--- src/rtl/ram_port_master.sv ---
// ram_port_master
//   Turns a valid/ready request stream into a single-port RAM access. Each
//   accepted request yields one response, in acceptance order. Writes into
//   the low ROM_WORDS addresses (bootloader ROM) are rejected: they never
//   reach the RAM and answer with rsp_err = 1.
//
//   Request and RAM timing:
//     - The RAM port is driven combinationally from the accepted request.
//     - Read data comes back one cycle later on ram_rdData.
//     - Every response passes through a one-stage in-flight slot and then
//       a RSP_DEPTH-entry FIFO. A read is therefore visible on rsp_valid
//       two cycles after acceptance when the FIFO is empty.
//
// Ports
//   clk, reset          rising-edge clock, synchronous active-high reset
//   req_valid/ready     request handshake
//   req_wr              1 = write, 0 = read
//   req_addr            word address
//   req_mask            byte enables (writes only)
//   req_wdata           write data
//   rsp_valid/ready     response handshake
//   rsp_rdata           read data (0 for write responses)
//   rsp_err             protected-region write rejected
//   ram_en, ram_wr      RAM enable and write strobe
//   ram_addr, ram_mask  RAM word address and byte enables
//   ram_wrData          RAM write data
//   ram_rdData          RAM read data, valid one cycle after a read enable
module ram_port_master #(
    parameter int ADDR_W    = 12,
    parameter int ROM_WORDS = 1024,
    parameter int RSP_DEPTH = 2
) (
    input  logic              clk,
    input  logic              reset,
    input  logic              req_valid,
    output logic              req_ready,
    input  logic              req_wr,
    input  logic [ADDR_W-1:0] req_addr,
    input  logic [3:0]        req_mask,
    input  logic [31:0]       req_wdata,
    output logic              rsp_valid,
    input  logic              rsp_ready,
    output logic [31:0]       rsp_rdata,
    output logic              rsp_err,
    output logic              ram_en,
    output logic              ram_wr,
    output logic [ADDR_W-1:0] ram_addr,
    output logic [3:0]        ram_mask,
    output logic [31:0]       ram_wrData,
    input  logic [31:0]       ram_rdData
);

    localparam int PW = $clog2(RSP_DEPTH);
    // One spare bit so count + in-flight never wraps.
    localparam int CW = PW + 2;
    localparam logic [CW-1:0]     DEPTH_C   = CW'(RSP_DEPTH);
    localparam logic [ADDR_W:0]   ROM_LIMIT = (ADDR_W + 1)'(ROM_WORDS);

    // State
    logic          inflight_q, inflight_d;
    logic          slot_rd_q,  slot_rd_d;
    logic          slot_err_q, slot_err_d;
    logic [PW-1:0] wr_ptr_q,   wr_ptr_d;
    logic [PW-1:0] rd_ptr_q,   rd_ptr_d;
    logic [CW-1:0] count_q,    count_d;

    logic [31:0]   fifo_data [RSP_DEPTH];
    logic          fifo_err  [RSP_DEPTH];

    // Combinational helpers
    logic          reject;
    logic          accept;
    logic          push;
    logic          pop;
    logic [31:0]   push_data;
    logic [CW-1:0] occupancy;

    assign reject    = req_wr & ({1'b0, req_addr} < ROM_LIMIT);
    assign occupancy = count_q + CW'(inflight_q);

    assign rsp_valid = ~reset & (count_q != '0);
    assign pop       = rsp_valid & rsp_ready;

    // Room is judged after this cycle's pop, so a full FIFO that is being
    // drained still accepts one new request per cycle.
    assign req_ready = ~reset & ((occupancy - CW'(pop)) < DEPTH_C);
    assign accept    = req_valid & req_ready;

    assign ram_en     = accept & ~reject;
    assign ram_wr     = ram_en & req_wr;
    assign ram_addr   = req_addr;
    assign ram_mask   = req_mask;
    assign ram_wrData = req_wdata;

    // The in-flight slot always drains into the FIFO on the following cycle;
    // only reads carry RAM data, writes and rejects carry zero.
    assign push      = inflight_q;
    assign push_data = slot_rd_q ? ram_rdData : 32'h0;

    // Head entry is masked to zero when empty so stale storage never shows.
    assign rsp_rdata = rsp_valid ? fifo_data[rd_ptr_q] : 32'h0;
    assign rsp_err   = rsp_valid ? fifo_err[rd_ptr_q]  : 1'b0;

    always_comb begin
        // NOTE: every always_comb output gets a value on every path (here
        // unconditionally) so no latch is inferred.
        inflight_d = accept;
        slot_rd_d  = accept & ~req_wr;
        slot_err_d = accept & reject;
        wr_ptr_d   = wr_ptr_q + PW'(push);
        rd_ptr_d   = rd_ptr_q + PW'(pop);
        count_d    = count_q + CW'(push) - CW'(pop);
    end

    // NOTE: sequential state uses non-blocking assignments so every flop
    // samples pre-edge values regardless of block ordering.
    always_ff @(posedge clk) begin
        if (reset) begin
            inflight_q <= 1'b0;
            slot_rd_q  <= 1'b0;
            slot_err_q <= 1'b0;
            wr_ptr_q   <= '0;
            rd_ptr_q   <= '0;
            count_q    <= '0;
        end else begin
            inflight_q <= inflight_d;
            slot_rd_q  <= slot_rd_d;
            slot_err_q <= slot_err_d;
            wr_ptr_q   <= wr_ptr_d;
            rd_ptr_q   <= rd_ptr_d;
            count_q    <= count_d;
        end
    end

    // NOTE: FIFO storage is deliberately not reset; count_q decides which
    // entries are live, and the outputs are masked while empty.
    always_ff @(posedge clk) begin
        if (push && !reset) begin
            fifo_data[wr_ptr_q] <= push_data;
            fifo_err[wr_ptr_q]  <= slot_err_q;
        end
    end

endmodule

--- config.mk ---
export PLATFORM = ihp-sg13g2
export DESIGN_NAME = ram_port_master
export DESIGN_NICKNAME = d
export VERILOG_FILES = /design/src/rtl/ram_port_master.sv
export SDC_FILE = /design/constraint.sdc
export NUM_CORES = 1
export LEC_CHECK = 0
export ABC_AREA = 0
export ABC_CLOCK_PERIOD_IN_PS = 1300
export BUFFER_PORTS_ARGS = -buffer_cell sg13g2_buf_4
export CAP_MARGIN = 20
export CORE_AREA = 20 20 139 142
export DETAILED_ROUTE_END_ITERATION = 16
export DIE_AREA = 0 0 159 162
export PLACE_DENSITY = 0.81
export SYNTH_ARGS = -nofsm -noshare
export SYNTH_HDL_FRONTEND = slang
export SYNTH_SLANG_ARGS = --single-unit
--- constraint.sdc ---
create_clock -name clk -period 1.3 [get_ports clk]
set_clock_uncertainty 0.1 [all_clocks]
set_input_delay 0.13 -clock clk [delete_from_list [all_inputs] [get_ports clk]]
set_output_delay 0.13 -clock clk [all_outputs]
set_load 0.02 [all_outputs]
Word-level counts from Yosys, hierarchy flattened
Memory sizes are Yosys's and may differ from the RTL's. A register that Yosys moved wholly into a read port is not among the register bits.
Cells that the tools add are included.

operators by class
  $add $sub $neg = 4
  $mul = 0
  div/mod/pow operators = 0
  order comparisons = 2
  eq/ne operators = 0
  shift operators = 0
  muxes and demuxes = 7
  bitwise operators = 12
  reductions and logical operators = 3

operators by type and width
  kind                                                           count
  two-way mux 32 bit                                             2
  less-than comparator 12 x 11 -> 1 bit (second input constant)  1
  AND 1 bit                                                      9
  two-way mux 1 bit                                              5
  adder 3 x 1 -> 3 bit                                           1
  less-than comparator 3 x 2 -> 1 bit (second input constant)    1
  inverter 1 bit                                                 3
  nonzero test 3 bit                                             1
  subtractor 3 x 1 -> 3 bit                                      1
  adder 1 bit                                                    2
  logical AND 1 bit                                              1
  zero test 1 bit                                                1

word-level totals
  register bits after elaboration = 8
  latch bits = 0
  memory bits (writable) = 66
  bits in read-only memories = 0
  input port bits = 85
  output and inout port bits = 85
  word-level logic and storage cells = 36
  memories = 2

memory list
  memory     words  width  read ports  clocked after memory_dff  wr ports  RTL line  source
  fifo_data  2      32     1           1                         1         67        logic [31:0] fifo_data [RSP_DEPTH];
  fifo_err   2      1      1           1                         1         68        logic fifo_err [RSP_DEPTH];

Logic depth before layout (Yosys ltp)
Gate-level depths: netlist of the first run.

  word-level depth = 9
  depth in mapped cells = 7

Worst setup path before layout of the first run
OpenSTA, ideal clock, no wires.

  path kind = register to output
  start = reg inflight_q
  end = out ram_en
  data arrival time = 0.907 ns
  required time = 1.070 ns
  setup slack = 0.163 ns
  stages on the path, launching flop included = 6
  path buffers = 1
  path through = dfrbpq_1 -> buf_8 -> nand3b_1 -> nor3_2 -> a221oi_1 -> nor3_1

between the ends
  longest elaborated chain between the ends = 6

RTL lines
  what                                 RTL line  source
  start, declared                      60        logic inflight_q, inflight_d;
  start signal, assigned               126       inflight_q <= inflight_d;
  adder 3 x 1 -> 3 bit                 79        assign occupancy = count_q + CW'(inflight_q);
  subtractor 3 x 1 -> 3 bit            86        assign req_ready = ~reset & ((occupancy - CW'(pop)) < DEPTH_C);
  less-than comparator 3 x 2 -> 1 bit  86
  AND 1 bit                            86
  AND 1 bit                            87        assign accept = req_valid & req_ready;
  AND 1 bit                            89        assign ram_en = accept & ~reject;
  end, declared                        45        output logic ram_en,

No other way between the ends.

Worst setup path in the final report of the first run
  start = reg count_q[0]
  end = out ram_wr

between the ends
  longest elaborated chain between the ends = 9
  elaborated cells on any way between the ends = 10

RTL lines
  what                                                                          RTL line  source
  start, declared                                                               65        logic [CW-1:0] count_q, count_d;
  start signal, assigned                                                        131       count_q <= count_d;
  parallel branches: the longest is 3 deep, another holds adder 3 x 1 -> 3 bit  n/a
  subtractor 3 x 1 -> 3 bit *                                                   86
  less-than comparator 3 x 2 -> 1 bit *                                         86
  AND 1 bit *                                                                   86
  AND 1 bit *                                                                   87
  AND 1 bit *                                                                   89
  AND 1 bit *                                                                   90        assign ram_wr = ram_en & req_wr;
  end, declared                                                                 46        output logic ram_wr,

Every way passes the cells marked *.

==> results of run 1 <==
-- worst max-delay path, delay by kind of cell (launching register included) --
family | cells | cell delay [ns]
compound gates | 2 | 0.17
flops | 1 | 0.19
buf+inv | 2 | 0.26
simple gates | 2 | 0.25
-- kinds of logic (layout without fill, tap and decap cells) --
logic type / Yosys count / after routing / synth area share (%)
flip-flops: 74 / 74 / 52.94
AO/OA/AOI/OAI: 103 / 103 / 13.88
buffers and inverters: 85 / 213 / 9.645
multiplexers: 2 / 2 / 0.5299
other: 1 / 74 / 0.1060
AND/OR/NAND/NOR: 189 / 189 / 22.05
XOR/XNOR: 4 / 4 / 0.8479
-- how the worst max path moves through the flow --
stage | from | to | slack, ns | cells past startpoint
5_1_grt | count_q[0] | ram_wr | -0.21 | 6
3_3_place_gp | inflight_q | ram_wr | 0.13 | 5
2_1_floorplan | inflight_q | ram_en | 0.16 | 5
4_1_cts | count_q[0] | ram_wr | -0.15 | 6
3_5_place_dp | inflight_q | ram_wr | 0.02 | 5
6_report | count_q[0] | ram_wr | -0.13 | 6
-- metrics by stage --
step	power, W	hold WS, ns	TNS, ns	setup slack (ns)
3_3_place_gp	0.003742	0.1601	0	0.1329
2_1_floorplan	0.003653	0.09013	0	0.1630
3_5_place_dp	0.003763	0.1601	0	0.02327
4_1_cts	0.005511	0.03268	-4.364	-0.1543
6_report	0.005511	0.04048	-3.172	-0.1328
5_1_grt	0.005683	0.05663	-5.813	-0.2081
-- cells in the final DEF, fill, tap and decap left out --
cell           Yosys  final
a21oi_1           34     33
dfrbpq_2           0      5
xor2_1             1      1
buf_2             12     16
buf_8              1     55
nor2b_1           35     35
nor3_1             4      2
nand3b_1           1      1
buf_4              2     51
nor2_1            39      7
nand2b_2           1      2
mux2_1             2      2
nor4_1             1      1
dlygate4sd3_1      0     38
a221oi_1           3      3
o21ai_1           66     66
or3_2              1      1
dlygate4sd2_1      0      1
xnor2_1            3      3
inv_1              5     10
inv_8              0      1
and2_1             1      1
nand2_1          101    101
tiehi              1     74
or2_1              1      1
buf_1             65     37
nor2_2             0     32
nor4_2             2      2
buf_16             0      4
dfrbpq_1          74     69
a21oi_2            0      1
nor3_2             1      3
-- registers in the layout (all words and copies together), names as in the netlist --
name and cells:
slot_err_q 1, rd_ptr_q 1, slot_rd_q 1, wr_ptr_q 1, fifo_err 2, inflight_q 1
fifo_data 64, count_q 3
-- power by group --
part	total, W	switching [W]	internal [W]
clock network	0.00156	0.000617	0.000941
registers	0.00332	0.0000503	0.00327
logic	0.000630	0.000285	0.000345
-- repair_timing --
action / 4_1_cts / 5_1_grt
hold buffers: 39 / 0
setup buffers: 15 / 3
pin swaps: 36 / 8
setup endpoints to repair: 37 / 51
hold endpoints to repair: 71 / 0
resized for setup: 100 / 11
-- cell type report --
class | count | area share [%]
clock buffer | 17 | 3.839
multi-input combinational | 298 | 26.41
clock inverter | 6 | 0.3199
inverter | 5 | 0.3910
timing repair buffer | 185 | 28.17
sequential | 74 | 35.60
tie | 74 | 5.261
-- per-layer routing --
metal,up-vias,GRT usage [%]
Metal1,1827,-
Metal3,107,11.39
Metal4,0,0.1788
Metal5,-,0
Metal2,1564,22.69
==> impl_metrics.yaml, run 1 <==
die:
  coreArea_mm2: 0.01389
  io_pins: 170
  tapCellCount: 0
  die_y_um: 162
  die_area_mm2: 0.02576
  die_w_um: 159
  start_util_pct: 49.29
  row_count: 31
drt:
  drt-wirelength-per-cell_um: 23.06
  drtIter0Drc: 191
  top_layer: "Metal4"
  vias_per_cell: 5.308
  ant_nets: 0
  drc: 0
  drt-metal2-wl_um: 8714
  wl_metal4_um: 543
  firstDrtPassIters: 4
  vias: 3498
  wl_um: 15190
  metal3_wirelength_um: 5936
synthesis:
  synthTopCellsByCount: "101 x nand2_1, 74 x dfrbpq_1, 66 x o21ai_1"
  ys_top_cells_by_area: "dfrbpq_1 53%, nand2_1 11%, o21ai_1 8.7%"
  yosysWarnings: 1
  yosys_register_bits: 74
  synth_most_common_cell: "nand2_1"
  synth_area_per_cell_um2: 14.95
  synth_ff_type: "dfrbpq_1"
  synthDistinctLibCells: 26
  synth_top_cell_area_share_pct: 52.94
  yosys.area.top_type: "dfrbpq_1"
  synthCells: 458
  yosysSeqAreaShare_pct: 52.94
  syn_area_mm2: 0.006848
final_layout:
  nFillCells: 606
  final_cells: 659
  seq_area_mm2: 0.003634
  area_delta_synth_final_pct: 49.07
  stdcell_area_mm2: 0.01021
  layout-drive-gt1-share_pct: 26.25
  nets: 740
  num_antenna_cells: 0
  multiInputGateArea_mm2: 0.002696
  fin_util_pct: 73.48
cts:
  clockRootBuffer: "buf_4"
  path_clk_slew_ns: 0.03
  ctsLongestPathBuffers: 2
  h-tree-depth: 4
  clock_latency_ns: 0.34
  cts_tree: "done"
  cts.sinks: 74
  cts_made_buffers: 17
critical_path:
  r2r-start: "inflight_q"
  worstPathMaxFanout: 4
  r2r-end: "fifo_data[1][28]"
  critPathSlowestCell: "dfrbpq_2"
  worstSetupPathType: "reg -> out"
  critPathRequiredTime_ns: 1.07
  r2r_setup_slack_ns: 0.09
  cp_cell_sequence: "nand2b_2 > a21oi_2 > a221oi_1 > buf_2 > nor4_2 > buf_4"
  critPathMaxStageDelay_ns: 0.19
  cp-end-kind: "output port"
  startpoint_type: "flip-flop"
  rr_worst_depth: 7
  arrival_ns: 1.20
place:
  dpl-instance-area_mm2: 0.008312
  place.port_buffers: 77
  hpwl_um: 10760
  routabilityCongestion: 0.5691
  dp_cells: 579
sta:
  drv_fanout: 1
  min_period_over_period_pct: 110.2
  fmax_mhz: 697.9
  rsz0062_at_grt: "true"
  setup_viol: 37
  slew_headroom_pct: 90.64
  finalHoldViolations: 0
  fin_crit_ns: 1.433
  drv_slew: 0
  tightestPinTransition_ns: 0.2347
  setup_ws_ns: -0.1328
global_route:
  grt_antenna_before_repair: 0
  grt_overflow: 0
  grt_pass1_vias: 3605
  grt_pass1_wl_um: 23850
  track_usage_pct: 8.184
  grt_max_degree: 17
run:
  cap_violations: 0
min_path:
  min_path_type: "in -> reg"
  min_to: "count_q[2]"
  hold_start: "rsp_ready"
  holdPathStages: 4
power_and_ir_drop:
  ir_worst_vdd_mv: 13.06
  leakage_nw: 326.9
  pwr_density_cell_mw_per_mm2: 539.8
run_status:
  violations: "fanout limit, setup timing"
  outcome: "finished with violations"
No activity file was read; power rests on OpenSTA's default activity.
==> run 2, diff against run 1 <==
ABC_CLOCK_PERIOD_IN_PS = 1580   (was 1300)
CTS_CLUSTER_DIAMETER = 80   (was unset)
GPL_TIMING_DRIVEN = 0   (was unset)
clock period = 1.58 ns   (was 1.3 ns; I/O delays follow)
==> run 2 against run 1 <==
The flow finishes with violations (fanout limit). Wire length increased by 15%. Global-route usage increased by 1.1 points. Utilization increased by 3.2 points. Via count increased by 6.1%. Critical endpoint is now req_ready. Hold slack improved by 0.14 ns. Sequential share of layout area decreased by 1.5 points.
==> impl_metrics.yaml, run 2 (same netlist as run 1, synthesis figures left out) <==
drt:
  vias: 3710
  vias_per_cell: 4.960
  drt-metal2-wl_um: 9227
  wl_um: 17550
  drtIter0Drc: 215
  drt-wirelength-per-cell_um: 23.46
  drc: 0
  metal3_wirelength_um: 8005
  firstDrtPassIters: 6
  ant_nets: 0
  wl_metal4_um: 314
final_layout:
  largest_reg_flops: 64
  nets: 829
  num_antenna_cells: 0
  area_delta_synth_final_pct: 55.51
  final_cells: 748
  final_common_cell: "buf_4"
  largest_registers: "fifo_data (64), count_q (3), fifo_err (2)"
  fin_util_pct: 76.65
  layout-drive-gt1-share_pct: 26.07
  top_register: "fifo_data"
  final_cell_mix: "127 x buf_4, 101 x nand2_1, 84 x buf_1"
power_and_ir_drop:
  leakage_nw: 292.8
  pwr_density_cell_mw_per_mm2: 429.7
  share_seq_of_total_power_pct: 59.7
  p_total_w: 0.004576
  p_switching_w: 0.0008071
  p_comb_share_pct: 12.7
  ir_worst_vdd_mv: 6.705
  internal_power_w: 0.003769
  pwr-share-clk_pct: 27.6
  swShare_pct: 17.64
sta:
  drv_slew: 0
  min_period_over_period_pct: 97.82
  fmax_mhz: 647.0
  slew_headroom_pct: 91.55
  drv_fanout: 1
  fin_setup_tns_ns: 0
  finalHoldViolations: 0
  setup_viol: 0
  rsz0062_at_grt: "true"
  tightestPinTransition_ns: 0.2118
  fin_crit_ns: 1.546
critical_path:
  worstPathMaxFanout: 5
  cp-end-kind: "output port"
  r2r_setup_slack_ns: 0.09
  r2r-start: "inflight_q"
  critPathSlowestCell: "dlygate4sd3_1"
  worstSetupPathType: "in -> out"
  critPathRequiredTime_ns: 1.32
  path_common_cell: "buf_2"
  cp_cell_sequence: "dlygate4sd3_1 > buf_4 > nand3b_1 > nor3_2 > a221oi_1 > buf_2 > buf_2 > nor2_2 > buf_8"
  arrival_ns: 1.29
  r2r-end: "slot_err_q"
  startpoint_type: "input port"
  critPathMaxStageDelay_ns: 0.36
  rr_worst_depth: 8
cts:
  h-tree-depth: 4
  cts_tree: "done"
  cts.sinks: 74
  clockRootBuffer: "buf_4"
  path_clk_slew_ns: 0.03
  cts_made_buffers: 17
  clock_latency_ns: 0.34
  ctsLongestPathBuffers: 2
global_route:
  grt_pass1_wl_um: 27090
  grt_antenna_before_repair: 0
  grt_pass1_vias: 4014
  grt_overflow: 0
  track_usage_pct: 9.328
  grt_max_degree: 17
place:
  place.port_buffers: 123
  routabilityCongestion: 0.6689
  dp_cells: 682
  hpwl_um: 13910
run:
  cap_violations: 0
min_path:
  holdPathStages: 2
  hold_start: "fifo_data[0][29]"
  min_to: "fifo_data[0][29]"
  min_path_type: "reg -> reg"
die:
  tapCellCount: 0
  die_area_mm2: 0.02576
  coreArea_mm2: 0.01389
  start_util_pct: 49.29
  die_w_um: 159
  die_y_um: 162
  io_pins: 170
  row_count: 31
run_status:
  violations: "fanout limit"
  outcome: "finished with violations"
run 2: how the worst max path moves through the flow:
stage                     slack (ns)  cells after the start        from            end
after floorplan                 0.42                      5  inflight_q         ram_en
after global placement          0.28                      6    rd_ptr_q  rsp_rdata[29]
after detailed placement        0.09                      8    rd_ptr_q  rsp_rdata[29]
after CTS                      0.003                      7  count_q[2]   rsp_rdata[2]
after global routing           -0.06                      8  inflight_q      req_ready
final                           0.03                      9   rsp_ready      req_ready
run 2: stage by stage:
stage               area [µm²]  setup slack, ns  hold slack (ns)
global route             10650         -0.06103           0.1944
global placement          9163           0.2815           0.1693
floorplan                 7377           0.4150           0.1181
detailed placement        9366          0.09427           0.1735
CTS                      10500         0.002637           0.1827
finish                   10650          0.03441           0.1794
run 2: cell type report:
type	instances	area, µm²
sequential	74	3632
fill	597	3244
tie	74	537.1
inverter	5	27.22
buffer	79	642.3
multi-input combinational	298	2624
clock inverter	6	32.66
clock buffer	17	391.9
timing repair buffer	195	2762
run 2: metal layers:
layer	track usage (%)	part of all wire, %
Metal5	0	0
Metal4	0.08940	1.8
Metal3	14.79	46
Metal2	23.55	53
run 2: timing repair:
| action | CTS | global route |
|---|---|---|
| resized for setup | 22 | 27 |
| setup buffers | 3 | 4 |
| gates cloned | 0 | 0 |
| hold buffers | 38 | 0 |
| pin swaps | 1 | 3 |
| endpoints found under the setup margin | 33 | 35 |
| endpoints found under the hold margin | 72 | 0 |
run 2: worst max-delay path: cells and delay by family:
family | cells | cell delay, ns
buffers and inverters | 5 | 0.74
and+or+nand+nor | 3 | 0.33
AOI/OAI and AO/OA | 1 | 0.06
run 2: power by group through the flow:
stage / clock (W) / combinational [W] / sequential (W)
after floorplan: 0 / 0.000264 / 0.00274
after global placement: 0 / 0.000457 / 0.00275
after detailed placement: 0 / 0.000481 / 0.00275
after CTS: 0.00129 / 0.000553 / 0.00273
after global routing: 0.00136 / 0.000633 / 0.00274
final: 0.00126 / 0.000581 / 0.00273
==> run 3, diff against run 2 <==
REMOVE_ABC_BUFFERS = 1   (was unset)
==> run 3 against run 2 <==
The flow still finishes with violations (fanout limit). First-iteration DRC count fell by 2.3%. Power fell by 3.1%. Sequential power barely moved. Via count fell by 8.5%. Final cell count fell by 14%. Combinational power fell by 28%.
==> impl_metrics.yaml, run 3 (same netlist as run 1, synthesis figures left out) <==
critical_path:
  rr_worst_depth: 7
  cp-end-kind: "flip-flop"
  arrival_ns: 1.64
  worstPathMaxFanout: 5
  worstSetupPathType: "reg -> reg"
  critPathRequiredTime_ns: 1.70
  startpoint_type: "flip-flop"
final_layout:
  num_antenna_cells: 0
  largest_reg_flops: 64
  top_register: "fifo_data"
  final_cell_mix: "101 x nand2_1, 85 x buf_4, 74 x tiehi"
  area_delta_synth_final_pct: 37.15
  final_common_cell: "nand2_1"
  nets: 723
  layout-drive-gt1-share_pct: 18.54
  largest_registers: "fifo_data (64), count_q (3), fifo_err (2)"
drt:
  drt-wirelength-per-cell_um: 25.71
  wl_um: 16510
  vias_per_cell: 5.287
  drc: 0
  drtIter0Drc: 210
  firstDrtPassIters: 4
  vias: 3394
  ant_nets: 0
min_path:
  min_path_type: "in -> reg"
  holdPathStages: 3
die:
  row_count: 31
  start_util_pct: 49.29
  tapCellCount: 0
  die_w_um: 159
  coreArea_mm2: 0.01389
  die_y_um: 162
  die_area_mm2: 0.02576
  io_pins: 170
sta:
  min_period_over_period_pct: 96.56
  drv_slew: 0
  fmax_mhz: 655.4
  slew_headroom_pct: 91.52
  rsz0062_at_grt: "true"
  hold-worst-slack_ns: 0.02405
  tightestPinTransition_ns: 0.2125
  finalHoldViolations: 0
  setup_viol: 0
  fin_crit_ns: 1.526
  setup_ws_ns: 0.05430
  drv_fanout: 1
global_route:
  grt_antenna_before_repair: 0
  grt_overflow: 0
  grt_pass1_wl_um: 24830
  grt_max_degree: 17
  track_usage_pct: 8.798
  grt_pass1_vias: 3597
place:
  routabilityCongestion: 0.5392
  place_ws_ns: -0.05483
  place.port_buffers: 77
  hpwl_um: 12520
run_status:
  outcome: "finished with violations"
  violations: "fanout limit"
power_and_ir_drop:
  ir_worst_vdd_mv: 9.930
  leakage_nw: 344.7
  pwr_density_cell_mw_per_mm2: 472.0
  p_total_w: 0.004433
cts:
  clock_latency_ns: 0.34
  cts.sinks: 74
  cts_tree: "done"
  path_clk_slew_ns: 0.03
  cts_made_buffers: 17
  clockRootBuffer: "buf_4"
  h-tree-depth: 4
  ctsLongestPathBuffers: 2
run:
  cap_violations: 0
## run 3: cell types whose count changed in the layout (fill, tap and decap cells not counted)
cell,delta
nor4_2,+1
buf_2,-15
a21oi_1,+2
buf_1,-42
buf_8,-7
a21oi_2,-2
or2_1,-1
or2_2,+1
buf_4,-42
nor2_1,+12
nor2_2,-12
nor4_1,-1
## run 3: worst paths after layout
kind / start / end / slack, ns
worst max-delay path: count_q[0] / slot_err_q / 0.05
worst min-delay path: reset / count_q[0] / 0.02
worst min register to register: fifo_data[0][17] / fifo_data[0][17] / 0.18
worst max register to register: count_q[0] / slot_err_q / 0.05
## run 3: layer usage
layer | vias to the layer above | GRT usage, % | routed length, µm
Metal2 | 1491 | 20.88 | 8541
Metal3 | 72 | 13.62 | 6976
Metal1 | 1789 | - | -
Metal5 | - | 1.410 | 726
Metal4 | 42 | 0 | 264
## run 3: critical path, stage by stage, from the launching register on
cell and delay (ns):
dfrbpq_2 0.21, nand3b_1 0.14, nor3_2 0.14, a221oi_1 0.06, buf_2 0.12, buf_1 0.11
nor4_2 0.13, dlygate4sd3_1 0.40
## run 3: power by group
part	internal, W	total [W]	switching (W)
sequential	0.00269	0.00273	0.0000360
clock	0.000774	0.00129	0.000512
combinational	0.000212	0.000419	0.000207
## run 3: layout make-up
type	count	area (µm²)
Tie cell	74	537.1
Timing Repair Buffer	168	2188
Fill cell	709	4502
Inverter	5	27.22
Clock buffer	17	391.9
Multi-Input combinational cell	298	2582
Sequential cell	74	3632
Clock inverter	6	32.66
## run 3: metrics by stage
stage | std cells | utilization (%) | instance area (µm²) | TNS [ns]
after floorplan | 451 | - | 6744 | -10.71
after global placement | 528 | 56.59 | 7862 | -55.37
after detailed placement | 574 | 58.99 | 8196 | -0.3199
after CTS | 636 | 66.78 | 9277 | -0.0002597
after global routing | 642 | 67.60 | 9391 | -0.04247
final | 642 | 67.60 | 9391 | 0
## run 3: repair_timing
action	CTS	global route
hold buffers	36	1
setup buffers	3	5
resized for setup	15	13
endpoints found under the setup margin	28	32
hold endpoints to repair	67	1
pin swaps	2	3
